===== config.mk =====
export PLATFORM = ihp-sg13g2
export DESIGN_NAME = phase_sequencer_flat
export DESIGN_NICKNAME = d
export VERILOG_FILES = /design/src/rtl/phase_sequencer_if.sv /design/src/rtl/phase_sequencer.sv /design/src/flat_wrapper.sv
export SDC_FILE = /design/constraint.sdc
export NUM_CORES = 1
export LEC_CHECK = 0
export BUFFER_PORTS_ARGS = -buffer_cell sg13g2_buf_2
export CAP_MARGIN = 40
export CORE_MARGIN = 20
export CORE_UTILIZATION = 57
export DETAILED_ROUTE_END_ITERATION = 8
export HOLD_SLACK_MARGIN = 0.15
export PLACE_DENSITY = 0.94
export SLEW_MARGIN = 20
export SYNTH_ARGS = -nofsm -noshare
export SYNTH_HDL_FRONTEND = slang
export SYNTH_SLANG_ARGS = --single-unit
export TNS_END_PERCENT = 50

===== constraint.sdc =====
create_clock -name clock -period 1.99 [get_ports clock]
set_input_delay 0.398 -clock clock [delete_from_list [all_inputs] [get_ports clock]]
set_output_delay 0.398 -clock clock [all_outputs]
set_load 0.01 [all_outputs]

===== src/rtl/phase_sequencer_if.sv =====
// Bus between the phase sequencer and the datapath: control requests in,
// phase enables and debug status out.
interface phase_sequencer_if #(
    parameter int NUM_PHASES = 5,
    parameter int PHASE_W    = 3,
    parameter int CNT_W      = 16
);
    logic                  exec;
    logic                  step_mode;
    logic                  stall;
    logic                  halt;
    logic                  register_reset;
    logic [PHASE_W-1:0]    phase;
    logic [NUM_PHASES-1:0] phase_en;
    logic                  running;
    logic                  halted;
    logic                  instr_done;
    logic [CNT_W-1:0]      instr_count;

    modport master (
        input  exec, step_mode, stall, halt,
        output register_reset, phase, phase_en, running, halted,
               instr_done, instr_count
    );

    modport slave (
        output exec, step_mode, stall, halt,
        input  register_reset, phase, phase_en, running, halted,
               instr_done, instr_count
    );
endinterface


===== src/rtl/phase_sequencer.sv =====
// Multi-phase instruction sequencer: walks the phase counter, issues one-hot
// phase enables and handles run/pause, single-step, stall and halt.
module phase_sequencer #(
    parameter int NUM_PHASES = 5,
    parameter int PHASE_W    = 3,
    parameter int CNT_W      = 16
) (
    input  logic               clock,
    input  logic               reset,
    phase_sequencer_if.master  bus
);

    typedef enum logic [1:0] {
        IDLE   = 2'd0,
        RUN    = 2'd1,
        STEP   = 2'd2,
        HALTED = 2'd3
    } state_t;

    localparam logic [PHASE_W-1:0] LAST_PHASE = PHASE_W'(NUM_PHASES - 1);

    state_t                state_q, state_d;
    logic [PHASE_W-1:0]    phase_q, phase_d;
    logic [CNT_W-1:0]      count_q, count_d;
    logic                  done_q, done_d;
    logic                  exec_q;

    logic                  exec_rise;
    logic                  running;
    logic                  adv;
    logic                  wrap;
    logic                  retire;
    logic [NUM_PHASES-1:0] phase_en;

    assign exec_rise = bus.exec & ~exec_q;
    assign running   = (state_q == RUN) || (state_q == STEP);
    assign adv       = running & ~bus.stall;
    assign wrap      = adv && (phase_q == LAST_PHASE);

    always_ff @(posedge clock or negedge reset) begin
        if (!reset) begin
            state_q <= IDLE;
            phase_q <= '0;
            count_q <= '0;
            done_q  <= 1'b0;
            exec_q  <= 1'b0;
        end else begin
            state_q <= state_d;
            phase_q <= phase_d;
            count_q <= count_d;
            done_q  <= done_d;
            exec_q  <= bus.exec;
        end
    end

    always_comb begin
        state_d = state_q;
        phase_d = phase_q;
        count_d = count_q;
        done_d  = 1'b0;
        retire  = 1'b0;
        case (state_q)
            IDLE, HALTED: begin
                // phase is held here, so a resume continues mid-instruction
                if (exec_rise) state_d = bus.step_mode ? STEP : RUN;
            end
            RUN: begin
                // halt at the boundary takes priority over a pause request
                if (wrap && bus.halt) begin
                    retire  = 1'b1;
                    state_d = HALTED;
                end else if (exec_rise) begin
                    state_d = IDLE;
                end else if (wrap) begin
                    retire = 1'b1;
                end else if (adv) begin
                    phase_d = phase_q + PHASE_W'(1);
                end
            end
            STEP: begin
                if (wrap) begin
                    retire  = 1'b1;
                    state_d = bus.halt ? HALTED : IDLE;
                end else if (adv) begin
                    phase_d = phase_q + PHASE_W'(1);
                end
            end
            default: state_d = IDLE;
        endcase
        if (retire) begin
            phase_d = '0;
            count_d = count_q + CNT_W'(1);
            done_d  = 1'b1;
        end
    end

    always_comb begin
        phase_en = '0;
        for (int i = 0; i < NUM_PHASES; i++) begin
            phase_en[i] = adv && (phase_q == PHASE_W'(i));
        end
    end

    assign bus.register_reset = reset;
    assign bus.phase          = phase_q;
    assign bus.phase_en       = phase_en;
    assign bus.running        = running;
    assign bus.halted         = (state_q == HALTED);
    assign bus.instr_done     = done_q;
    assign bus.instr_count    = count_q;

endmodule

===== src/flat_wrapper.sv =====
// flat-port wrapper written by rule: the top's interface ports become plain ports
module phase_sequencer_flat 
#(
    parameter int NUM_PHASES = 5,
    parameter int PHASE_W    = 3,
    parameter int CNT_W      = 16
)
  (clock, reset, bus_exec, bus_step_mode, bus_stall, bus_halt, bus_register_reset, bus_phase, bus_phase_en, bus_running, bus_halted, bus_instr_done, bus_instr_count);
  phase_sequencer_if #(.NUM_PHASES(NUM_PHASES), .PHASE_W(PHASE_W), .CNT_W(CNT_W)) bus_i ();
  input  logic clock;
  input  logic reset;
  input wire logic [$bits(bus_i.exec)-1:0] bus_exec;
  input wire logic [$bits(bus_i.step_mode)-1:0] bus_step_mode;
  input wire logic [$bits(bus_i.stall)-1:0] bus_stall;
  input wire logic [$bits(bus_i.halt)-1:0] bus_halt;
  output wire logic [$bits(bus_i.register_reset)-1:0] bus_register_reset;
  output wire logic [$bits(bus_i.phase)-1:0] bus_phase;
  output wire logic [$bits(bus_i.phase_en)-1:0] bus_phase_en;
  output wire logic [$bits(bus_i.running)-1:0] bus_running;
  output wire logic [$bits(bus_i.halted)-1:0] bus_halted;
  output wire logic [$bits(bus_i.instr_done)-1:0] bus_instr_done;
  output wire logic [$bits(bus_i.instr_count)-1:0] bus_instr_count;
  assign bus_i.exec = bus_exec;
  assign bus_i.step_mode = bus_step_mode;
  assign bus_i.stall = bus_stall;
  assign bus_i.halt = bus_halt;
  assign bus_register_reset = bus_i.register_reset;
  assign bus_phase = bus_i.phase;
  assign bus_phase_en = bus_i.phase_en;
  assign bus_running = bus_i.running;
  assign bus_halted = bus_i.halted;
  assign bus_instr_done = bus_i.instr_done;
  assign bus_instr_count = bus_i.instr_count;
  phase_sequencer #(.NUM_PHASES(NUM_PHASES), .PHASE_W(PHASE_W), .CNT_W(CNT_W)) u_core (.clock(clock), .reset(reset), .bus(bus_i));
endmodule

==> results_dict.tcl, run 1 <==
set metrics [dict create \
    postCtsSetupBuffers 0 \
    routabilityCongestion 0.5316 \
    fin_hold_ws_ns 0.2886 \
    critPathTopFamily "simple AND/OR/NAND/NOR gates" \
    power_density_mw_per_mm2 503.5 \
    final_cell_mix "buf_2 (38), dfrbpq_1 (23), xor2_1 (13), buf_1 (8)" \
    grt_max_degree 9 \
    cp_max_fo 8 \
    start_util 0.6031 \
    dp_hpwl_mm 3.252 \
    final_common_cell "buf_2" \
    maxSlewHeadroom 0.9046 \
    finClkSkew_ns 0.007494 \
    crit_path_end_kind "register" \
    critPathLaunchType "input port" \
    slowest_delay_ns 0.21 \
    crit_cells 7 \
    final_antenna_net_count 0 \
    wirelength_mm 3.967 \
    row_count 16 \
    ys_warn_count 1 \
    syn2layout_area_growth_pct 10.92 \
    drc_errors 0 \
    syn_inst 125 \
    grt_pass1_vias 1021 \
    rsz0062_at_grt "no" \
    core_area_mm2 0.003803 \
    max_freq_mhz 677.8 \
    placed_area_mm2 0.002493 \
    status "finished clean" \
    hold_viol 0 \
    cp.arrival_ns 1.54 \
    cts_resized 0 \
    grt_usage 0.05498 \
    synthTopCellsByArea "dfrbpq_1 (49%), xor2_1 (8.2%), buf_16 (4.0%), xnor2_1 (3.2%), nor4_1 (2.8%)" \
    max-vdd-ir-drop_mv 4.503 \
    setup_viol 0 \
    final_util 0.6689 \
    holdBufCountCts 0 \
    antenna_found_initial 0 \
    die_h_um 103.4 \
    syn_nets 131 \
    portBuffers 33 \
    clock-sinks 23 \
    drt_first_pass_iters 4 \
    clk_latency_ns 0.19 \
    yosys.area.top_type_share 0.4913 \
    fin_crit_sh 0.7414 \
    min_period_ns 1.475 \
    fp.dieW_um 103.4 \
    clk_pin_slew_ns 0.06 \
    ys_seq_area_frac 0.4913 \
    tap_cells 0 \
    post_drt_wl_per_cell_um 24.19 \
    worst_pin_slew_ns 0.2391 \
    crit_required_ns 2.05 \
    stdcell_area_mm2 0.002544 \
    rr_worst_depth 6 \
    vias_per_cell 6.232 \
    num_antenna_cells 0 \
    avgSynthCellArea_um2 18.35 \
    netlist_area_mm2 0.002293 \
    numCtsBuffers 5 \
    crit_buf_inv 3 \
    setup_tns_ns 0 \
    drv_fanout 0 \
    grt_first_pass_wirelength_mm 6.494 \
    crit_type "input port to register" \
    synth-seq-cells 23 \
    maxCapViolations 0 \
    min_path_type "register to register" \
    dieArea_mm2 0.01070 \
    num_vias 1022 \
    clockBufferDepth 2 \
    p_leak_nw 93.39 \
    power_mw 1.281 \
    drtIter0Drc 59 \
    cts_tree "built" \
    slew_viol_final 0 \
    io_pins 34 \
    final_nets 171 \
    crit_path_cell_trace "buf_2 > nor3_1 > nand3_1 > buf_1 > buf_1 > nor3_1 > xnor2_1" \
    yosys.area.top_type "dfrbpq_1" \
    hold_depth 1 \
    cts_root_buffer "buf_2" \
    cp_slowest_cell "nor3_1" \
    yosysUniqueCellTypes 27 \
    overflow 0 \
    drive_gt1_frac 0.2500 \
    cts_max_level 2 \
]
[cells by family (layout without fill, tap and decap cells)]
logic type,count (synthesis),count (layout),share of synthesized area
AO/OA/AOI/OAI,14,14,0.06092
XOR/XNOR,18,18,0.1139
multiplexers,2,2,0.01582
buffers and inverters,15,54,0.08623
AND/OR/NAND/NOR,53,53,0.2318
flip-flops,23,23,0.4913
[sequential cells by signal (all words and copies together) (netlist names)]
name                    count
u_core.bus.instr_done       1
u_core.exec_q               1
u_core.bus.instr_count     16
u_core.state_q              2
u_core.bus.phase            3
[where the power goes]
part           internal, mW  switching (mW)  total [mW]
Clock                0.0516          0.0870       0.139
Sequential            0.738          0.0656       0.804
Combinational         0.160           0.178       0.339
Total                 0.950           0.331        1.28
[worst paths after layout]
kind / endpoint / startpoint / slack [ns]
worst min-delay path: u_core.bus.instr_count[15]$_DFFE_PN0P_ / u_core.bus.instr_count[15]$_DFFE_PN0P_ / 0.29
worst min register to register: u_core.bus.instr_count[15]$_DFFE_PN0P_ / u_core.bus.instr_count[15]$_DFFE_PN0P_ / 0.29
max in group asynchronous: u_core.bus.instr_count[2]$_DFFE_PN0P_ / reset / 1.09
worst max-delay path: u_core.bus.instr_count[8]$_DFFE_PN0P_ / bus_stall / 0.51
worst max register to register: u_core.bus.instr_count[8]$_DFFE_PN0P_ / u_core.bus.phase[0]$_DFFE_PN0P_ / 0.55
min in group asynchronous: u_core.exec_q$_DFF_PN0_ / reset / 0.38
[synthesized netlist by cell type]
| cell | number |
|---|---|
| nor3_1 | 6 |
| nand3_1 | 7 |
| o21ai_1 | 6 |
| nor2_1 | 4 |
| mux2_1 | 2 |
| a21oi_1 | 5 |
| dfrbpq_1 | 23 |
| nor4_2 | 2 |
| buf_16 | 2 |
| xnor2_1 | 5 |
| buf_4 | 1 |
| inv_1 | 6 |
| or2_1 | 2 |
| buf_8 | 1 |
| nand4_1 | 4 |
| a221oi_1 | 1 |
| and4_1 | 4 |
| a21o_1 | 2 |
| nor4_1 | 6 |
| nor2b_1 | 5 |
| nand3b_1 | 1 |
| nand2b_1 | 2 |
| inv_2 | 1 |
| buf_1 | 4 |
| and2_1 | 4 |
| xor2_1 | 13 |
| nand2_1 | 6 |
[worst register-to-register path: cells and delay by family (launching register included)]
kind	cells	stage delay, ns
simple gates	3	0.60
buf+inv	2	0.34
flops	1	0.24
xor+xnor	1	0.13
[layout make-up]
class | count | area, um^2
fill | 179 | 1259
sequential | 23 | 1127
multi-input combinational | 87 | 968.9
timing repair buffer | 41 | 357.4
clock buffer | 5 | 45.36
inverter | 7 | 39.92
clock inverter | 1 | 5.443
[stage by stage]
step	instances	worst slack [ns]
floorplan	125	0.6496
global placement	158	0.4417
detailed placement	158	0.3334
CTS	164	0.5163
global route	164	0.4035
finish	164	0.5146
[per-layer routing]
layer,track usage,wire length (um)
Metal5,0,0
Metal4,0,32
Metal3,0.08412,1781
Metal2,0.1438,2153
No activity file was read; power rests on OpenSTA's default activity.
==> run 2, diff against run 1 <==
CORE_UTILIZATION = 53   (was 57)
PLACE_DENSITY = 0.89   (was 0.94)
clock period = 1.39 ns   (was 1.99 ns; I/O delays follow)
==> run 2 against run 1 <==
Design area up 3.4%. Via count grew 6.2%. Combinational power is 58% higher. Register-to-register slack got worse by 0.36 ns. Clock power grew 52%. First-iteration DRC count increased by 42%. Sequential cell count stayed put. Utilization shrank 0.25 points. Non-clock buffer count grew 7. Final cell count grew 4.3%. Clock-buffer cell count stayed put.
==> results_dict.tcl, run 2 (same netlist as run 1, synthesis figures left out) <==
set metrics [dict create \
    status "finished clean" \
    finClkSkew_ns 0.01154 \
    grt_first_pass_wirelength_mm 6.962 \
    die_h_um 105.8 \
    cts_max_level 2 \
    syn2layout_area_growth_pct 14.72 \
    numCtsBuffers 5 \
    overflow 0 \
    cp.arrival_ns 1.04 \
    drv_fanout 0 \
    antenna_found_initial 0 \
    crit_path_end_kind "output pin" \
    r2r_end "u_core.bus.instr_count[11]$_DFFE_PN0P_" \
    clk_latency_ns 0.20 \
    grt_usage 0.05906 \
    hold_viol 0 \
    clock-sinks 23 \
    min_period_ns 1.317 \
    final_util 0.6664 \
    max-vdd-ir-drop_mv 10.89 \
    clockBufferDepth 2 \
    io_pins 34 \
    final_common_cell "buf_2" \
    critPathLaunchType "register" \
    cp_max_fo 5 \
    route.metal3.wl_mm 1.888 \
    worst_pin_slew_ns 0.2407 \
    core_area_mm2 0.003948 \
    num-fill-cells 202 \
    post_drt_wl_per_cell_um 26.29 \
    portBuffers 33 \
    pwr-share-clk 0.110 \
    fp.dieW_um 105.8 \
    fin_ws_ns 0.07298 \
    combPwrFrac 0.279 \
    drc_errors 0 \
    wl_metal2_mm 2.430 \
    drt_first_pass_iters 4 \
    critPathTopFamily "flip-flops" \
    power_mw 1.915 \
    min_path_type "input port to async pin" \
    crit_start "u_core.state_q[1]$_DFFE_PN0P_" \
    max_freq_mhz 759.3 \
    cts_tree "built" \
    crit_path_cell_trace "xor2_1 > buf_1 > nand2_1 > nor4_1 > buf_2" \
    p_switching_mw 0.5206 \
    slowest_delay_ns 0.24 \
    dp_hpwl_mm 3.587 \
    rr_worst_depth 6 \
    num_antenna_cells 0 \
    largest_reg_flops 16 \
    maxCapViolations 0 \
    fin_crit_sh 0.9475 \
    rsz0062_at_grt "no" \
    setup_viol 0 \
    cts_root_buffer "buf_2" \
    drive_gt1_frac 0.2749 \
    intPower_mw 1.394 \
    grt_max_degree 9 \
    dr_wl_metal4_um 176 \
    start_util 0.5809 \
    final_antenna_net_count 0 \
    setup_tns_ns 0 \
    dpl_worst_slack_ns 0.07233 \
    placed_area_mm2 0.002531 \
    tap_cells 0 \
    p_leak_nw 94.32 \
    wirelength_mm 4.495 \
    crit_required_ns 1.11 \
    num_vias 1085 \
    cp_slowest_cell "dfrbpq_2" \
    crit_buf_inv 2 \
    timing.rr.start "u_core.state_q[0]$_DFFE_PN0P_" \
    vias_per_cell 6.345 \
    switching_share 0.2719 \
    routabilityCongestion 0.5489 \
    timing.reg2reg.setup_slack_ns 0.19 \
    grt_pass1_vias 1060 \
    final_cell_mix "buf_2 (39), dfrbpq_1 (21), xor2_1 (13), buf_1 (11)" \
    seq_power_share 0.611 \
    drtIter0Drc 84 \
    final_nets 178 \
    stdcell_area_mm2 0.002631 \
    crit_type "register to output pin" \
    maxSlewHeadroom 0.9040 \
    power_density_mw_per_mm2 727.9 \
    row_count 16 \
    clk_pin_slew_ns 0.07 \
    dieArea_mm2 0.01119 \
    slew_viol_final 0 \
]
[run 2: cell count changes in the layout (fill, tap and decap cells not counted), sizes merged]
cell         change
dlygate4sd3      +1
buf              +6
[run 2: routing by layer]
metal,global-route usage,part of all wire
Metal3,0.08595,0.42
Metal5,0,0
Metal2,0.1601,0.54
Metal4,0,0.039
[run 2: layout make-up]
class / instances / area [um^2] / share of cell area
inverters: 7 / 39.92 / 0.01517
clock inverters: 1 / 5.443 / 0.002069
repair buffers: 48 / 433.6 / 0.1648
clock buffers: 5 / 45.36 / 0.01724
multi-input cells: 87 / 976.1 / 0.3710
flip-flops and latches: 23 / 1130 / 0.4297
[run 2: repair_timing]
item | in CTS | in global routing
hold endpoints to repair | 0 | 1
endpoints found under the setup margin | 1 | 5
resized for setup | 0 | 3
setup buffers | 2 | 1
pin swaps | 1 | 1
hold buffers | 0 | 1
[run 2: worst max-delay path by stage]
stage                     slack (ns)                                      to  cells past startpoint
final                           0.07                         bus_phase_en[2]                      5
after floorplan                 0.24  u_core.bus.instr_count[15]$_DFFE_PN0P_                      7
after global placement          0.15   u_core.bus.instr_count[9]$_DFFE_PN0P_                      7
after detailed placement        0.07  u_core.bus.instr_count[11]$_DFFE_PN0P_                      6
after global routing            0.01                         bus_phase_en[4]                      5
after CTS                       0.01                         bus_phase_en[4]                      5
[run 2: stage by stage]
step           std cells  hold WS [ns]
5_1_grt              171        0.2701
3_5_place_dp         161        0.2690
4_1_cts              169        0.1547
2_1_floorplan        125        0.2811
3_3_place_gp         161        0.2688
6_report             171        0.2802
[run 2: power by group through the flow]
stage / Clock [mW] / Combinational, mW / Sequential (mW)
floorplan: 0 / 0.375 / 1.17
global placement: 0 / 0.483 / 1.16
detailed placement: 0 / 0.508 / 1.17
CTS: 0.218 / 0.527 / 1.16
global route: 0.240 / 0.585 / 1.18
finish: 0.211 / 0.534 / 1.17
==> run 3, diff against run 2 <==
--- a/config.mk
+++ b/config.mk
@@ -9,8 +9,8 @@
 export CAP_MARGIN = 40
 export CORE_MARGIN = 20
-export CORE_UTILIZATION = 53
+export CORE_UTILIZATION = 45
 export DETAILED_ROUTE_END_ITERATION = 8
 export HOLD_SLACK_MARGIN = 0.15
-export PLACE_DENSITY = 0.89
+export PLACE_DENSITY = 0.79
 export SLEW_MARGIN = 20
 export SYNTH_ARGS = -nofsm -noshare
==> constraint.sdc (replaced) <==
create_clock -name clock -period 1.38 [get_ports clock]
set_input_delay 0.207 -clock clock [delete_from_list [all_inputs] [get_ports clock]]
set_output_delay 0.207 -clock clock [all_outputs]
set_load 0.01 [all_outputs]
==> run 3 against run 2 <==
Clock-buffer cell count unchanged. Clock skew decreased by 0.0066 ns. Worst hold slack got worse by 0.037 ns. Total power increased by 2.2%. Critical path type unchanged.
==> results_dict.tcl, run 3 (same netlist as run 1, synthesis figures left out) <==
set metrics [dict create \
    crit_type "register to output pin" \
    cts_root_buffer "buf_4" \
    largest_reg_flops 16 \
    cp_max_fo 7 \
    finClkSkew_ns 0.004939 \
    slew_viol_final 0 \
    final_common_cell "buf_2" \
    worst_pin_slew_ns 0.2012 \
    cp_slowest_cell "dfrbpq_1" \
    crit_cells 5 \
    placed_area_mm2 0.002524 \
    fin_crit_sh 0.9103 \
    crit_path_cell_trace "nor3_1 > nand3_1 > buf_1 > inv_2 > buf_2" \
    cp.arrival_ns 1.05 \
    vias_per_cell 5.795 \
    final_cell_mix "buf_2 (35), dfrbpq_1 (23), xor2_1 (13), buf_1 (12)" \
    post_drt_wl_per_cell_um 23.09 \
    setup_viol 0 \
    cts_tree "built" \
    dp_hpwl_mm 3.213 \
    dieArea_mm2 0.01241 \
    hold_viol 0 \
    drt_first_pass_iters 4 \
    clk_latency_ns 0.19 \
    max_freq_mhz 796.1 \
    drive_gt1_frac 0.2515 \
    core_area_mm2 0.004834 \
    crit_path_end_kind "output pin" \
    critPathLaunchType "register" \
    row_count 18 \
    drv_fanout 0 \
    final_nets 178 \
    wirelength_mm 3.949 \
    overflow 0 \
    num_vias 991 \
    numCtsBuffers 5 \
    start_util 0.4745 \
    crit_buf_inv 3 \
    tap_cells 0 \
    portBuffers 33 \
    maxSlewHeadroom 0.9198 \
    clockBufferDepth 2 \
    grt_max_degree 9 \
    power_mw 1.958 \
    power_density_mw_per_mm2 743.1 \
    max-vdd-ir-drop_mv 3.203 \
    fp.dieW_um 111.4 \
    rr_worst_depth 5 \
    stdcell_area_mm2 0.002635 \
    multiInputGateArea_um2 968.9 \
    grt_usage 0.04653 \
    clk_pin_slew_ns 0.04 \
    syn2layout_area_growth_pct 14.87 \
    slowest_delay_ns 0.23 \
    grt_pass1_vias 1017 \
    final_antenna_net_count 0 \
    cts_max_level 2 \
    antenna_found_initial 0 \
    io_pins 34 \
    min_path_type "input port to async pin" \
    grt_first_pass_wirelength_mm 6.271 \
    num-fill-cells 272 \
    critPathTopFamily "buffers and inverters" \
    status "finished clean" \
    clock-sinks 23 \
    drtIter0Drc 67 \
    maxCapViolations 0 \
    routabilityCongestion 0.5426 \
    seqCellArea_mm2 0.001127 \
    die_h_um 111.4 \
    drc_errors 0 \
    num_antenna_cells 0 \
    min_period_ns 1.256 \
    p_leak_nw 150.7 \
    crit_required_ns 1.17 \
]
==> run 3: changes by cell type in the layout (fill, tap and decap cells not counted) <==
cell	delta
buf_1	+1
buf_2	-4
nor3_1	+1
dfrbpq_2	-2
buf_4	+3
dfrbpq_1	+2
nor3_2	-1
==> run 3: what timing repair did <==
action                     4_1_cts  5_1_grt
gates resized for setup          0        0
setup endpoints to repair        0        1
hold endpoints to repair         1        0
hold buffers                     1        0
setup buffers                    0        2
==> run 3: where the power goes <==
part | switching (mW) | total [mW] | internal [mW]
Sequential | 0.0941 | 1.16 | 1.07
Combinational | 0.267 | 0.525 | 0.258
Clock | 0.134 | 0.270 | 0.136
==> run 3: metal layers <==
layer   GRT usage  routed length, um  up-vias
Metal4          0                 68        0
Metal1          -                  -      541
Metal5          0                  0        -
Metal3    0.07681               1838       11
Metal2     0.1140               2042      439
==> run 3: area by class of cell <==
| class | instances | area share |
|---|---|---|
| Inverter | 7 | 0.01515 |
| Multi-Input combinational cell | 87 | 0.3678 |
| Timing Repair Buffer | 48 | 0.1598 |
| Clock inverter | 1 | 0.002066 |
| Clock buffer | 5 | 0.02755 |
| Sequential cell | 23 | 0.4277 |
==> run 3: worst paths after layout <==
kind | from | end | slack [ns]
setup / recovery | u_core.bus.phase[0]$_DFFE_PN0P_ | bus_phase_en[4] | 0.12
setup reg to reg | u_core.bus.phase[0]$_DFFE_PN0P_ | u_core.bus.instr_count[13]$_DFFE_PN0P_ | 0.19
hold / removal | reset | u_core.state_q[0]$_DFFE_PN0P_ | 0.24
min in group clock | u_core.bus.instr_count[15]$_DFFE_PN0P_ | u_core.bus.instr_count[15]$_DFFE_PN0P_ | 0.28
max in group asynchronous | reset | u_core.bus.instr_count[4]$_DFFE_PN0P_ | 0.74
hold reg to reg | u_core.bus.instr_count[15]$_DFFE_PN0P_ | u_core.bus.instr_count[15]$_DFFE_PN0P_ | 0.28
==> run 3: metrics by stage <==
step           utilization  instances  hold slack, ns  setup TNS [ns]  worst slack [ns]
2_1_floorplan            -        125          0.2392               0            0.2292
3_3_place_gp        0.5221        162          0.2670               0            0.1837
3_5_place_dp        0.5221        162          0.2690               0            0.1427
4_1_cts             0.5417        169          0.2361               0           0.08366
5_1_grt             0.5450        171          0.2390       -0.007748         -0.007748
6_report            0.5450        171          0.2434               0            0.1238
